<file path="config.mk">
export PLATFORM = asap7
export DESIGN_NAME = cr16_exec_ctrl_flat
export DESIGN_NICKNAME = d
export VERILOG_FILES = /design/src/rtl/cr16_exec_ctrl_if.sv /design/src/rtl/cr16_exec_ctrl.sv /design/src/flat_wrapper.sv
export SDC_FILE = /design/constraint.sdc
export NUM_CORES = 1
export LEC_CHECK = 0
export BUFFER_PORTS_ARGS = -buffer_cell BUFx2_ASAP7_75t_R
export CORE_MARGIN = 0.75
export CORE_UTILIZATION = 40
export CORNER = TC
export DETAILED_ROUTE_END_ITERATION = 10
export GPL_TIMING_DRIVEN = 0
export PLACE_DENSITY = 0.66
export RECOVER_POWER = 25
export SLEW_MARGIN = 10
export SYNTH_ARGS = -nofsm -noshare
export SYNTH_HDL_FRONTEND = slang
export SYNTH_SLANG_ARGS = --single-unit
export TNS_END_PERCENT = 100
</file>
<file path="constraint.sdc">
# times in ps, capacitances in fF
create_clock -name clk -period 885 [get_ports clk]
set_clock_uncertainty 20 [all_clocks]
set_input_delay 88.5 -clock clk [delete_from_list [all_inputs] [get_ports clk]]
set_output_delay 88.5 -clock clk [all_outputs]
set_load 2 [all_outputs]
</file>
<file path="src/rtl/cr16_exec_ctrl_if.sv">
// ---------------------------------------------------------------------------
// cr16_exec_ctrl_if
// Bundle of the execution-controller signals exchanged with the board/core.
//   master : board/core side (drives controls, PC, buses; reads status)
//   slave  : cr16_exec_ctrl side
// Signals (controller view):
//   step_mode, step, resume, break_en, break_pc, pc, result_bus, mem_data_b,
//   display_sel                                              -> inputs
//   cr16_enable, halted, state, run_cycles, display_bits     -> outputs
//   trace_idx (in) / trace_pc (out) exist only when CR16_EXEC_CTRL_TRACE_EN
//   is defined.
// ---------------------------------------------------------------------------
interface cr16_exec_ctrl_if #(
    parameter int P_PC_WIDTH    = 16,
    parameter int P_COUNT_WIDTH = 24,
    parameter int P_NUM_DIGITS  = 6
);
    logic                        step_mode;
    logic                        step;
    logic                        resume;
    logic                        break_en;
    logic [P_PC_WIDTH-1:0]       break_pc;
    logic [P_PC_WIDTH-1:0]       pc;
    logic [15:0]                 result_bus;
    logic [15:0]                 mem_data_b;
    logic [1:0]                  display_sel;
    logic                        cr16_enable;
    logic                        halted;
    logic [1:0]                  state;
    logic [P_COUNT_WIDTH-1:0]    run_cycles;
    logic [4*P_NUM_DIGITS-1:0]   display_bits;
`ifdef CR16_EXEC_CTRL_TRACE_EN
    logic [2:0]                  trace_idx;
    logic [P_PC_WIDTH-1:0]       trace_pc;
`endif

    modport master (
`ifdef CR16_EXEC_CTRL_TRACE_EN
        output trace_idx,
        input  trace_pc,
`endif
        output step_mode, step, resume, break_en, break_pc, pc,
        output result_bus, mem_data_b, display_sel,
        input  cr16_enable, halted, state, run_cycles, display_bits
    );

    modport slave (
`ifdef CR16_EXEC_CTRL_TRACE_EN
        input  trace_idx,
        output trace_pc,
`endif
        input  step_mode, step, resume, break_en, break_pc, pc,
        input  result_bus, mem_data_b, display_sel,
        output cr16_enable, halted, state, run_cycles, display_bits
    );
endinterface

</file>
<file path="src/rtl/cr16_exec_ctrl.sv">
// ---------------------------------------------------------------------------
// cr16_exec_ctrl
// Execution controller between the CR16 core and the board I/O.
// FSM: WARMUP (BRAM settle) -> RUN / HALT, single-step (STEP) and resume,
// PC breakpoint halt. Drives the core enable (no clock gating), counts
// enabled cycles (saturating) and produces a registered 7-seg nibble word.
//
// Ports:
//   clk    : clock
//   rst_n  : asynchronous, active-low reset
//   bus    : cr16_exec_ctrl_if.slave (controls, PC, buses, status, display)
//
// State code on bus.state: 00 WARMUP, 01 RUN, 10 STEP, 11 HALT.
// Display select: 00 mem_data_b, 01 {pc[7:0],result_bus}, 10 run_cycles,
//                 11 {state,pc}; zero-extended / MSB-truncated to 4*P_NUM_DIGITS.
//
// Optional feature: define CR16_EXEC_CTRL_TRACE_EN for an 8-entry PC trace
// ring (captures pc on every enabled cycle; trace_pc shows the entry written
// trace_idx+1 captures ago).
// ---------------------------------------------------------------------------
module cr16_exec_ctrl #(
    parameter int P_COLD_CLK_CYCLES = 2,
    parameter int P_STEP_CYCLES     = 3,
    parameter int P_PC_WIDTH        = 16,
    parameter int P_COUNT_WIDTH     = 24,
    parameter int P_NUM_DIGITS      = 6
) (
    input  logic               clk,
    input  logic               rst_n,
    cr16_exec_ctrl_if.slave    bus
);
    localparam int WW    = (P_COLD_CLK_CYCLES > 1) ? $clog2(P_COLD_CLK_CYCLES) : 1;
    localparam int SW    = (P_STEP_CYCLES > 1) ? $clog2(P_STEP_CYCLES) : 1;
    localparam int DW    = 4 * P_NUM_DIGITS;
    localparam int M1    = (DW > 24) ? DW : 24;
    localparam int M2    = (M1 > P_COUNT_WIDTH) ? M1 : P_COUNT_WIDTH;
    localparam int SRC_W = (M2 > P_PC_WIDTH + 2) ? M2 : P_PC_WIDTH + 2;

    typedef enum logic [1:0] {
        S_WARMUP = 2'b00,
        S_RUN    = 2'b01,
        S_STEP   = 2'b10,
        S_HALT   = 2'b11
    } state_t;

    state_t                   state, state_n;
    logic [WW-1:0]            warm_cnt, warm_cnt_n;
    logic [SW-1:0]            step_cnt, step_cnt_n;
    logic                     skip_bp, skip_bp_n;
    logic                     step_q, resume_q;
    logic                     step_edge, resume_edge;
    logic                     bp_hit, enable;
    logic [P_COUNT_WIDTH-1:0] run_cycles;
    logic [DW-1:0]            disp;
    logic [SRC_W-1:0]         disp_src;

    // Edge detectors keep sampling in every state, so a level held high
    // through reset/warm-up never looks like a fresh request in HALT.
    assign step_edge   = bus.step   & ~step_q;
    assign resume_edge = bus.resume & ~resume_q;

    // skip_bp lets the instruction sitting on the breakpoint execute once
    // after a resume, otherwise the core could never move past it.
    assign bp_hit = bus.break_en && (bus.pc == bus.break_pc) && !skip_bp;
    assign enable = ((state == S_RUN) && !bp_hit) || (state == S_STEP);

    always_ff @(posedge clk or negedge rst_n) begin
        if (!rst_n) begin
            state    <= S_WARMUP;
            warm_cnt <= '0;
            step_cnt <= '0;
            skip_bp  <= 1'b0;
            step_q   <= 1'b0;
            resume_q <= 1'b0;
        end else begin
            state    <= state_n;
            warm_cnt <= warm_cnt_n;
            step_cnt <= step_cnt_n;
            skip_bp  <= skip_bp_n;
            step_q   <= bus.step;
            resume_q <= bus.resume;
        end
    end

    always_comb begin
        state_n    = state;
        warm_cnt_n = warm_cnt;
        step_cnt_n = step_cnt;
        skip_bp_n  = 1'b0;
        case (state)
            S_WARMUP: begin
                if (warm_cnt == WW'(P_COLD_CLK_CYCLES - 1)) begin
                    warm_cnt_n = '0;
                    state_n    = bus.step_mode ? S_HALT : S_RUN;
                end else begin
                    warm_cnt_n = warm_cnt + WW'(1);
                end
            end
            S_RUN: begin
                if (bp_hit || bus.step_mode)
                    state_n = S_HALT;
            end
            S_HALT: begin
                // Resume has priority over a simultaneous step when allowed.
                if (resume_edge && !bus.step_mode) begin
                    state_n   = S_RUN;
                    skip_bp_n = 1'b1;
                end else if (step_edge) begin
                    state_n    = S_STEP;
                    step_cnt_n = '0;
                end
            end
            S_STEP: begin
                if (step_cnt == SW'(P_STEP_CYCLES - 1)) begin
                    step_cnt_n = '0;
                    state_n    = S_HALT;
                end else begin
                    step_cnt_n = step_cnt + SW'(1);
                end
            end
            default: state_n = S_WARMUP;
        endcase
    end

    always_ff @(posedge clk or negedge rst_n) begin
        if (!rst_n)
            run_cycles <= '0;
        else if (enable && (run_cycles != '1))
            run_cycles <= run_cycles + P_COUNT_WIDTH'(1);
    end

    always_comb begin
        disp_src = '0;
        case (bus.display_sel)
            2'b00:   disp_src = SRC_W'(bus.mem_data_b);
            2'b01:   disp_src = SRC_W'({bus.pc[7:0], bus.result_bus});
            2'b10:   disp_src = SRC_W'(run_cycles);
            default: disp_src = SRC_W'({state, bus.pc});
        endcase
    end

    always_ff @(posedge clk or negedge rst_n) begin
        if (!rst_n)
            disp <= '0;
        else
            disp <= disp_src[DW-1:0];
    end

    assign bus.cr16_enable  = enable;
    assign bus.halted       = (state == S_HALT);
    assign bus.state        = state;
    assign bus.run_cycles   = run_cycles;
    assign bus.display_bits = disp;

`ifdef CR16_EXEC_CTRL_TRACE_EN
    logic [P_PC_WIDTH-1:0] trace_buf [8];
    logic [2:0]            trace_wptr;

    always_ff @(posedge clk or negedge rst_n) begin
        if (!rst_n) begin
            for (int i = 0; i < 8; i++)
                trace_buf[i] <= '0;
            trace_wptr <= '0;
        end else if (enable) begin
            trace_buf[trace_wptr] <= bus.pc;
            trace_wptr            <= trace_wptr + 3'd1;
        end
    end

    // wptr-1 is the newest entry; 3-bit arithmetic wraps around the ring.
    assign bus.trace_pc = trace_buf[trace_wptr - 3'd1 - bus.trace_idx];
`endif
endmodule

</file>
<file path="src/flat_wrapper.sv">
// flat-port wrapper written by rule: the top's interface ports become plain ports
module cr16_exec_ctrl_flat 
#(
    parameter int P_COLD_CLK_CYCLES = 2,
    parameter int P_STEP_CYCLES     = 3,
    parameter int P_PC_WIDTH        = 16,
    parameter int P_COUNT_WIDTH     = 24,
    parameter int P_NUM_DIGITS      = 6
)
  (clk, rst_n, bus_step_mode, bus_step, bus_resume, bus_break_en, bus_break_pc, bus_pc, bus_result_bus, bus_mem_data_b, bus_display_sel, bus_cr16_enable, bus_halted, bus_state, bus_run_cycles, bus_display_bits);
  cr16_exec_ctrl_if #(.P_PC_WIDTH(P_PC_WIDTH), .P_COUNT_WIDTH(P_COUNT_WIDTH), .P_NUM_DIGITS(P_NUM_DIGITS)) bus_i ();
  input  logic clk;
  input  logic rst_n;
  input wire logic [$bits(bus_i.step_mode)-1:0] bus_step_mode;
  input wire logic [$bits(bus_i.step)-1:0] bus_step;
  input wire logic [$bits(bus_i.resume)-1:0] bus_resume;
  input wire logic [$bits(bus_i.break_en)-1:0] bus_break_en;
  input wire logic [$bits(bus_i.break_pc)-1:0] bus_break_pc;
  input wire logic [$bits(bus_i.pc)-1:0] bus_pc;
  input wire logic [$bits(bus_i.result_bus)-1:0] bus_result_bus;
  input wire logic [$bits(bus_i.mem_data_b)-1:0] bus_mem_data_b;
  input wire logic [$bits(bus_i.display_sel)-1:0] bus_display_sel;
  output wire logic [$bits(bus_i.cr16_enable)-1:0] bus_cr16_enable;
  output wire logic [$bits(bus_i.halted)-1:0] bus_halted;
  output wire logic [$bits(bus_i.state)-1:0] bus_state;
  output wire logic [$bits(bus_i.run_cycles)-1:0] bus_run_cycles;
  output wire logic [$bits(bus_i.display_bits)-1:0] bus_display_bits;
  assign bus_i.step_mode = bus_step_mode;
  assign bus_i.step = bus_step;
  assign bus_i.resume = bus_resume;
  assign bus_i.break_en = bus_break_en;
  assign bus_i.break_pc = bus_break_pc;
  assign bus_i.pc = bus_pc;
  assign bus_i.result_bus = bus_result_bus;
  assign bus_i.mem_data_b = bus_mem_data_b;
  assign bus_i.display_sel = bus_display_sel;
  assign bus_cr16_enable = bus_i.cr16_enable;
  assign bus_halted = bus_i.halted;
  assign bus_state = bus_i.state;
  assign bus_run_cycles = bus_i.run_cycles;
  assign bus_display_bits = bus_i.display_bits;
  cr16_exec_ctrl #(.P_COLD_CLK_CYCLES(P_COLD_CLK_CYCLES), .P_STEP_CYCLES(P_STEP_CYCLES), .P_PC_WIDTH(P_PC_WIDTH), .P_COUNT_WIDTH(P_COUNT_WIDTH), .P_NUM_DIGITS(P_NUM_DIGITS)) u_core (.clk(clk), .rst_n(rst_n), .bus(bus_i));
endmodule
</file>
==> results of run 1 <==
==> area by class of cell <==
cell class,count,area [um2]
fillers,666,55.4
multi-input cells,203,22.6
flip-flops and latches,56,21.2
repair buffers,123,8.97
inverters,81,3.54
tie cells,56,2.45
well taps,80,2.33
plain buffers,15,1.36
clock buffers,8,1.09
==> cells in the final DEF (no fill, tap or decap), types with 6 or more instances in the layout <==
cell and instances:
DFFASRHQNx1 56, OAI21x1 6, XNOR2x2 6, NAND2x1 21
INVx1 81, AO21x1 18, BUFx2 136, TIEHIx1 56
OA21x2 17, OR2x2 8, XOR2x2 10, OR4x1 18
AO22x1 9, XNOR2x1 11, AND2x2 20, OA211x2 21
OR3x1 9
==> worst max-delay path by stage <==
| stage | slack (ps) | start | cells past startpoint | to |
|---|---|---|---|---|
| after floorplan | 494 | u_core.bus.run_cycles[0]$_DFFE_PN0P_ | 8 | u_core.bus.run_cycles[10]$_DFFE_PN0P_ |
| after global placement | 441 | bus_pc[3] | 7 | bus_cr16_enable |
| after detailed placement | 441 | bus_pc[3] | 7 | bus_cr16_enable |
| after CTS | 440 | bus_pc[3] | 7 | bus_cr16_enable |
| after global routing | 436 | bus_pc[10] | 7 | bus_cr16_enable |
| final | 443 | bus_pc[3] | 7 | bus_cr16_enable |
==> power breakdown <==
| part | switching [uW] | internal (uW) | leakage, uW | total (uW) |
|---|---|---|---|---|
| Clock | 22.6 | 23.5 | 0.00145 | 46.1 |
| Combinational | 49.4 | 47.7 | 0.0335 | 97.1 |
| Sequential | 11.1 | 73.4 | 0.00947 | 84.5 |
| Total | 83.2 | 145 | 0.0444 | 228 |
==> sequential cells by signal, summed over array words and instances, names as in the netlist <==
register                 cells
u_core.bus.display_bits     24
u_core.bus.run_cycles       24
u_core.bus.state             2
u_core.resume_q              1
u_core.skip_bp               1
u_core.step_cnt              2
u_core.step_q                1
u_core.warm_cnt              1
==> synth_stat cells, types with 2 or more instances <==
library cell / number
AOI22x1: 2
DFFASRHQNx1: 56
AND4x1: 2
XNOR2x2: 6
OA21x2: 17
AND2x2: 20
AO22x1: 9
AOI21x1: 4
OAI22x1: 2
AO21x1: 18
XNOR2x1: 11
OR5x1: 3
OAI21x1: 6
OA211x2: 21
NOR2x1: 5
XOR2x2: 10
INVx1: 81
OR4x1: 18
OR3x1: 9
OR5x2: 2
OR2x2: 8
BUFx2: 13
AND3x1: 2
NAND2x1: 21
==> per-layer routing <==
| metal | routed length (um) | vias to the layer above | track usage | share of wire |
|---|---|---|---|---|
| M7 | 0 | - | 0 | 0 |
| M6 | 0 | 0 | 0 | 0 |
| M5 | 91 | 0 | 0.0501 | 0.078 |
| M4 | 122 | 82 | 0.0227 | 0.10 |
| M3 | 528 | 271 | 0.177 | 0.45 |
| M2 | 428 | 2012 | 0.213 | 0.37 |
| M1 | - | 1457 | - | - |
==> per-stage QoR <==
stage	worst slack [ps]	total power, uW
after floorplan	494	155
after global placement	441	183
after detailed placement	441	184
after CTS	440	229
after global routing	436	237
final	443	228
==> logic make-up (layout without fill, tap and decap cells) <==
kind of cell	count (synthesis)	count (layout)	share of synthesized area
AO/OA/AOI/OAI	82	82	0.189
XOR/XNOR	27	27	0.0922
AND/OR/NAND/NOR	94	94	0.182
flip-flops	56	56	0.436
other	1	56	0.000898
buffers and inverters	96	227	0.101
==> worst max-delay path: cells and delay by family <==
family	cells	cell delay, ps
xor gates and xnor gates	1	28
buffers and inverters	2	45
and+or+nand+nor	4	170
==> impl_metrics.py, run 1 <==
metrics = {
    "pwr": {
        "cellPowerDensity_nw_per_um2": 3590,
        "p_leak_uw": 0.0444,
        "peakVddDrop_uv": 1530,
    },
    "global_routing": {
        "grt_max_degree": 57,
        "grt.overflow.total": 0,
        "track_usage": 0.0936,
        "grt_pass1_vias": 3740,
        "grt_pass1_wl_um": 1820,
    },
    "outcome": {
        "status": "completed",
    },
    "logic_synthesis": {
        "synth_seq_cells": 56,
        "seq_area_frac_synth": 0.436,
        "yosysWarnings": 1,
        "yosys-top-cells-area": "DFFASRHQNx1 (44%), INVx1 (7.3%), OA211x2 (5.0%)",
        "async_flop_share": 1.00,
        "ys_types": 34,
        "yosysTopAreaCell": "DFFASRHQNx1",
        "synth-main-ff-cell": "DFFASRHQNx1",
        "synth_area_um2": 48.7,
        "synth.top_cell.area_share": 0.436,
        "syn_inst": 356,
        "synth.avg_cell_area_um2": 0.137,
    },
    "drt": {
        "drc_errors": 0,
        "drt_first_iter_violations": 111,
        "dr.pass1.iters": 4,
        "final_antenna_net_count": 0,
        "routed_via_density": 6.14,
        "wire_per_inst_um": 1.88,
        "wl_um": 1170,
        "vias": 3822,
    },
    "worst_setup_path": {
        "max_stage_delay_ps": 62,
        "end_kind": "output port",
        "critical_path_class": "input pin to output port",
        "r2r_cells": 8,
        "critPathSlowestCell": "OR5x2",
        "rr_endpoint": "u_core.bus.run_cycles[17]$_DFFE_PN0P_",
        "rr_startpoint": "u_core.bus.run_cycles[0]$_DFFE_PN0P_",
        "crit_chain": "BUFx2 -> XOR2x2 -> OR4x1 -> OR4x1 -> OR5x2 -> AND3x1 -> BUFx2",
        "cp-start-kind": "input pin",
        "critPathArrivalTime_ps": 333,
        "cp.required_ps": 777,
        "reg2reg_slack_ps": 471,
        "critPathMaxFanout": 3,
    },
    "clocking": {
        "cts_buffer_depth": 2,
        "cts_tree": "done",
        "clockRootBuffer": "BUFx4",
        "clock-sinks": 56,
        "clkTransAtPathRegs_ps": 30,
        "hold_buffers": 0,
        "postCtsResizedCells": 0,
        "cts-htree-levels": 2,
        "numCtsBuffers": 5,
        "insertion_delay_ps": 60,
        "postCtsSetupBuffers": 0,
    },
    "flow_run": {
        "cap_violations": 0,
    },
    "sta": {
        "post-route-min-period_ps": 442,
        "relSlewSlack": 0.233,
        "max_freq_mhz": 2260,
        "setup_viol": 0,
        "setup-tns-final_ps": 0,
        "rsz0062_at_grt": "false",
        "worstMarginPinSlew_ps": 245,
        "hold_ws_ps": 9.54,
        "maxSlewViolCount": 0,
        "final_hold_viol_count": 0,
        "period_share": 0.499,
    },
    "hold_path": {
        "holdPathStages": 1,
        "worstHoldStart": "bus_step",
        "hold_path.class": "input pin to flop",
        "worstHoldEndpoint": "u_core.step_q$_DFF_PN0_",
    },
    "floorplanning": {
        "die_width_um": 12.5,
        "fp.coreArea_um2": 119,
        "fp-row-count": 40,
        "die_h_um": 12.5,
        "dieArea_um2": 157,
        "start_util": 0.410,
        "io_pins": 124,
    },
    "final_layout": {
        "drive_gt1_frac": 0.434,
        "design_area_um2": 63.5,
        "nNetsFinal": 613,
        "finalNonFillerCells": 622,
        "antenna_cells": 0,
        "final_core_util": 0.534,
        "area_delta_synth_final_pct": 30.4,
    },
    "place": {
        "gp_congestion": 0.583,
        "dp.cells": 614,
        "port-buffer-count": 123,
        "place_hpwl_um": 963,
        "placed_area_um2": 62.4,
    },
}
Note: power is estimated with default switching activity, not from simulation.
==> run 2: changes to the inputs <==
--- a/config.mk
+++ b/config.mk
@@ -5,13 +5,14 @@
 export SDC_FILE = /design/constraint.sdc
 export NUM_CORES = 1
 export LEC_CHECK = 0
+export ABC_AREA = 1
 export BUFFER_PORTS_ARGS = -buffer_cell BUFx2_ASAP7_75t_R
 export CORE_MARGIN = 0.75
 export CORE_UTILIZATION = 40
 export CORNER = TC
 export DETAILED_ROUTE_END_ITERATION = 10
 export GPL_TIMING_DRIVEN = 0
-export PLACE_DENSITY = 0.66
+export PLACE_DENSITY = 0.65
 export RECOVER_POWER = 25
 export SLEW_MARGIN = 10
 export SYNTH_ARGS = -nofsm -noshare
==> constraint.sdc (replaced) <==
# times in ps, capacitances in fF
create_clock -name clk -period 460 [get_ports clk]
set_clock_uncertainty 20 [all_clocks]
set_input_delay 46 -clock clk [delete_from_list [all_inputs] [get_ports clk]]
set_output_delay 46 -clock clk [all_outputs]
set_load 2 [all_outputs]
==> impl_metrics.py, run 2 <==
metrics = {
    "floorplanning": {
        "start_util": 0.405,
        "dieArea_um2": 175,
        "fp.coreArea_um2": 135,
        "io_pins": 124,
        "die_width_um": 13.2,
        "die_h_um": 13.2,
        "fp-row-count": 43,
    },
    "drt": {
        "vias": 4135,
        "final_antenna_net_count": 0,
        "top_layer_used": "M5",
        "wl_m4_um": 121,
        "routed_via_density": 5.93,
        "dr.pass1.iters": 3,
        "m3_length_um": 626,
        "wl_um": 1290,
        "drc_errors": 0,
        "wire_per_inst_um": 1.85,
        "drt_first_iter_violations": 84,
        "wirelength_m2_um": 502,
    },
    "worst_setup_path": {
        "cp-start-kind": "flop",
        "critical_path_class": "flop to flop",
        "end_kind": "flop",
        "r2r_cells": 9,
        "critPathArrivalTime_ps": 390,
        "cp.required_ps": 485,
        "reg2reg_slack_ps": 95,
        "critPathLaunch": "u_core.bus.run_cycles[0]$_DFFE_PN0P_",
        "rr_startpoint": "u_core.bus.run_cycles[0]$_DFFE_PN0P_",
        "critPathMaxFanout": 10,
        "rr_endpoint": "u_core.bus.run_cycles[8]$_DFFE_PN0P_",
    },
    "sta": {
        "setup-tns-final_ps": 0,
        "final_hold_viol_count": 0,
        "setup_viol": 0,
        "period_share": 0.795,
        "relSlewSlack": 0.193,
        "maxSlewViolCount": 0,
        "rsz0062_at_grt": "false",
        "max_freq_mhz": 2740,
        "post-route-min-period_ps": 365,
        "worstMarginPinSlew_ps": 258,
    },
    "place": {
        "port-buffer-count": 123,
        "place_hpwl_um": 1000,
        "dp.cells": 644,
        "gp_congestion": 0.559,
    },
    "logic_synthesis": {
        "ys_types": 28,
        "yosys-top-cells-area": "DFFASRHQNx1 (39%), NAND2x1 (11%), XOR2x2 (8.8%)",
        "synth_seq_cells": 56,
        "synth_area_um2": 54.9,
        "synth.top_cell.area_share": 0.387,
        "yosysWarnings": 1,
        "synthMostInstantiatedCell": "NAND2x1",
        "yosysTopAreaCell": "DFFASRHQNx1",
        "syn_inst": 380,
        "seq_area_frac_synth": 0.387,
        "yosys-top-cells-count": "NAND2x1 (66), INVx1 (64), DFFASRHQNx1 (56)",
        "synth-main-ff-cell": "DFFASRHQNx1",
        "synth.avg_cell_area_um2": 0.144,
        "async_flop_share": 1.00,
    },
    "global_routing": {
        "grt_max_degree": 57,
        "grt_pass1_wl_um": 2020,
        "grt.overflow.total": 0,
        "grt_pass1_vias": 4127,
        "track_usage": 0.0924,
    },
    "final_layout": {
        "finalNonFillerCells": 697,
        "mostFrequentLayoutCells": "BUFx2 (174), NAND2x1 (66), INVx1 (64)",
        "final_common_cell": "BUFx2",
        "area_delta_synth_final_pct": 32.8,
        "nNetsFinal": 682,
        "antenna_cells": 0,
        "drive_gt1_frac": 0.439,
    },
    "hold_path": {
        "worstHoldEndpoint": "u_core.bus.display_bits[8]$_DFF_PN0_",
        "worstHoldStart": "bus_mem_data_b[8]",
        "holdPathStages": 3,
        "hold_path.class": "input pin to flop",
    },
    "pwr": {
        "cellPowerDensity_nw_per_um2": 6510,
        "p_leak_uw": 0.0508,
        "peakVddDrop_uv": 2260,
    },
    "clocking": {
        "clock-sinks": 56,
        "clkTransAtPathRegs_ps": 31,
        "clockRootBuffer": "BUFx4",
        "numCtsBuffers": 5,
        "insertion_delay_ps": 62,
        "cts_buffer_depth": 2,
        "cts-htree-levels": 2,
        "cts_tree": "done",
    },
    "flow_run": {
        "cap_violations": 0,
    },
    "outcome": {
        "status": "completed",
    },
}
-- run 2: cell count changes in the layout (fill, tap and decap cells not counted), sizes merged, moves of 19 or more --
cell,before,now
BUF,146,184
NAND2,22,89
NOR2,5,29
OA211,21,0
OR4,19,0
XOR2,10,30
-- run 2: worst max-delay path by stage --
stage / end / slack [ps]
2_1_floorplan: u_core.bus.run_cycles[10]$_DFFE_PN0P_ / 127
3_3_place_gp: u_core.bus.run_cycles[3]$_DFFE_PN0P_ / 98
3_5_place_dp: u_core.bus.run_cycles[7]$_DFFE_PN0P_ / 95
4_1_cts: u_core.bus.run_cycles[8]$_DFFE_PN0P_ / 91
5_1_grt: u_core.bus.run_cycles[7]$_DFFE_PN0P_ / 75
6_report: u_core.bus.run_cycles[8]$_DFFE_PN0P_ / 95
-- run 2: kinds of logic after synthesis --
kind of cell	share of synthesized area
simple gates	0.285
compound gates	0.132
flops	0.387
other cells	0.000797
buf+inv	0.0696
xor+xnor	0.126
-- run 2: layout make-up --
cell class | count | area (um2)
Fill cell | 724 | 62.5
Clock buffer | 6 | 0.685
Inverter | 66 | 2.92
Tie cell | 56 | 2.45
Timing Repair Buffer | 168 | 12.2
Buffer | 10 | 0.904
Clock inverter | 2 | 0.175
Multi-Input combinational cell | 247 | 29.8
Tap cell | 86 | 2.51
Sequential cell | 56 | 21.2
-- run 2: layer usage --
metal | global-route usage | vias to the layer above
M1 | - | 1602
M2 | 0.207 | 2250
M3 | 0.189 | 236
M4 | 0.0336 | 47
M5 | 0.0217 | 0
M6 | 0 | 0
M7 | 0 | -
-- run 2: per-stage QoR --
step | setup WS [ps] | area [um2] | total power (uW) | hold WS [ps] | utilization
after floorplan | 127 | 57.3 | 336 | 4.84 | -
after global placement | 98.0 | 68.7 | 392 | 32.9 | 0.508
after detailed placement | 95.4 | 68.7 | 394 | 33.3 | 0.508
after CTS | 91.4 | 72.6 | 477 | 0.245 | 0.536
after global routing | 74.6 | 72.9 | 495 | 0.379 | 0.538
final | 94.5 | 72.9 | 475 | 2.50 | 0.538
-- run 2: worst max-delay path: stages, from the launching register on --
cell and delay, ps:
DFFASRHQNx1 85, NOR2x2 32, NAND3x2 31, NOR3x2 36
NAND3x2 27, NOR2x2 17, AOI21x1 30, BUFx6f 35
NAND2x1 17, NAND2x2 12
-- run 2: where the power goes --
part | switching, uW | internal (uW)
Sequential | 19.9 | 130
Clock | 48.3 | 29.3
Combinational | 144 | 103
Total | 212 | 262
-- run 2: timing repair --
action / in CTS / in global routing
hold buffers: 41 / 4
hold endpoints to repair: 26 / 4
setup buffers: 0 / 0
resized for setup: 0 / 0
==> run 3: changes to the inputs <==
==> constraint.sdc (replaced) <==
# times in ps, capacitances in fF
create_clock -name clk -period 350 [get_ports clk]
set_clock_uncertainty 20 [all_clocks]
set_input_delay 35 -clock clk [delete_from_list [all_inputs] [get_ports clk]]
set_output_delay 35 -clock clk [all_outputs]
set_load 2 [all_outputs]
==> impl_metrics.py, run 3 (synthesis results as in run 2) <==
metrics = {
    "outcome": {
        "status": "completed",
    },
    "worst_setup_path": {
        "max_stage_delay_ps": 72,
        "crit_cells": 9,
        "crit_buf_inv": 2,
        "cp_top_family": "simple AND/OR/NAND/NOR gates",
        "end_kind": "flop",
        "rr_endpoint": "u_core.bus.run_cycles[4]$_DFFE_PN0P_",
        "r2r_cells": 9,
        "critPathMaxFanout": 10,
        "critPathSlowestCell": "DFFASRHQNx1",
        "rr_startpoint": "u_core.bus.run_cycles[8]$_DFFE_PN0P_",
        "reg2reg_slack_ps": 9,
        "critical_path_class": "flop to flop",
        "crit_chain": "OR3x1 -> INVx1 -> NAND3x1 -> NOR2x1 -> NAND3x1 -> OAI21x1 -> BUFx3 -> NAND2x1 -> NAND2x2",
        "critPathMostFrequentCell": "NAND3x1",
        "cp.required_ps": 375,
        "critPathArrivalTime_ps": 365,
        "cp-start-kind": "flop",
    },
    "floorplanning": {
        "start_util": 0.405,
        "io_pins": 124,
        "fp.coreArea_um2": 135,
        "die_h_um": 13.2,
        "dieArea_um2": 175,
        "die_width_um": 13.2,
        "fp-row-count": 43,
    },
    "clocking": {
        "cts_tree": "done",
        "clkTransAtPathRegs_ps": 31,
        "insertion_delay_ps": 62,
        "clock-sinks": 56,
        "cts-htree-levels": 2,
        "numCtsBuffers": 5,
        "cts_buffer_depth": 2,
        "clockRootBuffer": "BUFx4",
    },
    "drt": {
        "wire_per_inst_um": 1.80,
        "wl_um": 1300,
        "routed_via_density": 5.89,
        "final_antenna_net_count": 0,
        "drc_errors": 0,
        "vias": 4272,
        "drt_first_iter_violations": 79,
        "dr.pass1.iters": 3,
    },
    "final_layout": {
        "nNetsFinal": 710,
        "fillCellCount": 725,
        "area_delta_synth_final_pct": 37.0,
        "finalNonFillerCells": 725,
        "multi_input_area_um2": 29.9,
        "design_area_um2": 75.2,
        "drive_gt1_frac": 0.466,
        "seqCellArea_um2": 21.2,
        "mostFrequentLayoutCells": "BUFx2 (194), NAND2x1 (66), INVx1 (64)",
        "antenna_cells": 0,
        "final_common_cell": "BUFx2",
    },
    "sta": {
        "worstMarginPinSlew_ps": 258,
        "setup_viol": 0,
        "relSlewSlack": 0.195,
        "final_hold_viol_count": 0,
        "max_freq_mhz": 2940,
        "period_share": 0.973,
        "setup-tns-final_ps": 0,
        "maxSlewViolCount": 0,
        "post-route-min-period_ps": 341,
        "setup_ws_ps": 9.34,
        "rsz0062_at_grt": "true",
    },
    "place": {
        "dp.cells": 644,
        "port-buffer-count": 123,
        "place_hpwl_um": 1000,
        "gp_congestion": 0.559,
        "place_ws_ps": -14.6,
        "placed_area_um2": 68.7,
    },
    "global_routing": {
        "track_usage": 0.0937,
        "grt_max_degree": 57,
        "grt.overflow.total": 0,
        "grt_pass1_vias": 4239,
        "grt_pass1_wl_um": 2060,
    },
    "hold_path": {
        "hold_path.class": "input pin to asynchronous set/reset pin",
    },
    "pwr": {
        "cellPowerDensity_nw_per_um2": 8440,
        "p_leak_uw": 0.0537,
        "peakVddDrop_uv": 3050,
        "p_total_uw": 635,
    },
    "flow_run": {
        "cap_violations": 0,
    },
}
[run 3: cell count changes in the layout (fill, tap and decap cells not counted)]
cell,before,now
BUFx3,2,10
BUFx2,174,194
NOR2x2,4,6
NOR2x1,25,23
[run 3: how the worst max path moves through the flow]
stage                                    startpoint                               endpoint  slack (ps)
2_1_floorplan  u_core.bus.run_cycles[0]$_DFFE_PN0P_  u_core.bus.run_cycles[10]$_DFFE_PN0P_          17
3_3_place_gp   u_core.bus.run_cycles[0]$_DFFE_PN0P_   u_core.bus.run_cycles[3]$_DFFE_PN0P_         -12
3_5_place_dp   u_core.bus.run_cycles[0]$_DFFE_PN0P_   u_core.bus.run_cycles[7]$_DFFE_PN0P_         -15
4_1_cts        u_core.bus.run_cycles[6]$_DFFE_PN0P_   u_core.bus.run_cycles[4]$_DFFE_PN0P_           4
5_1_grt        u_core.bus.run_cycles[8]$_DFFE_PN0P_   u_core.bus.run_cycles[5]$_DFFE_PN0P_          -2
6_report       u_core.bus.run_cycles[8]$_DFFE_PN0P_   u_core.bus.run_cycles[4]$_DFFE_PN0P_           9
[run 3: per-layer routing]
layer | GRT usage | vias up | routed length, um
M7 | 0 | - | 0
M6 | 0 | 0 | 0
M5 | 0.0219 | 0 | 37
M4 | 0.0343 | 48 | 121
M3 | 0.195 | 244 | 646
M2 | 0.204 | 2322 | 499
M1 | - | 1658 | -
[run 3: repair_timing]
item / in CTS / in global routing
pin swaps: 0 / 1
setup buffers: 4 / 4
endpoints found under the hold margin: 30 / 0
endpoints found under the setup margin: 20 / 20
hold buffers: 65 / 0
resized for setup: 0 / 2
[run 3: final cells by class]
class	instances	area share
plain buffers	10	0.0120
clock buffers	6	0.00912
clock inverters	2	0.00233
inverters	66	0.0388
multi-input cells	247	0.398
flip-flops and latches	56	0.282
well taps	86	0.0334
tie cells	56	0.0326
repair buffers	196	0.192
[run 3: where the power goes]
part / switching (uW) / leakage (uW) / internal (uW)
clock: 63.6 / 0.00104 / 38.5
sequential: 23.1 / 0.00890 / 171
combinational: 195 / 0.0438 / 143
[run 3: per-stage QoR]
stage / hold slack (ps) / utilization
floorplan: -6.16 / -
global placement: 21.9 / 0.508
CTS: 3.15 / 0.552
detailed placement: 22.3 / 0.508
finish: 1.66 / 0.555
global route: 1.49 / 0.555
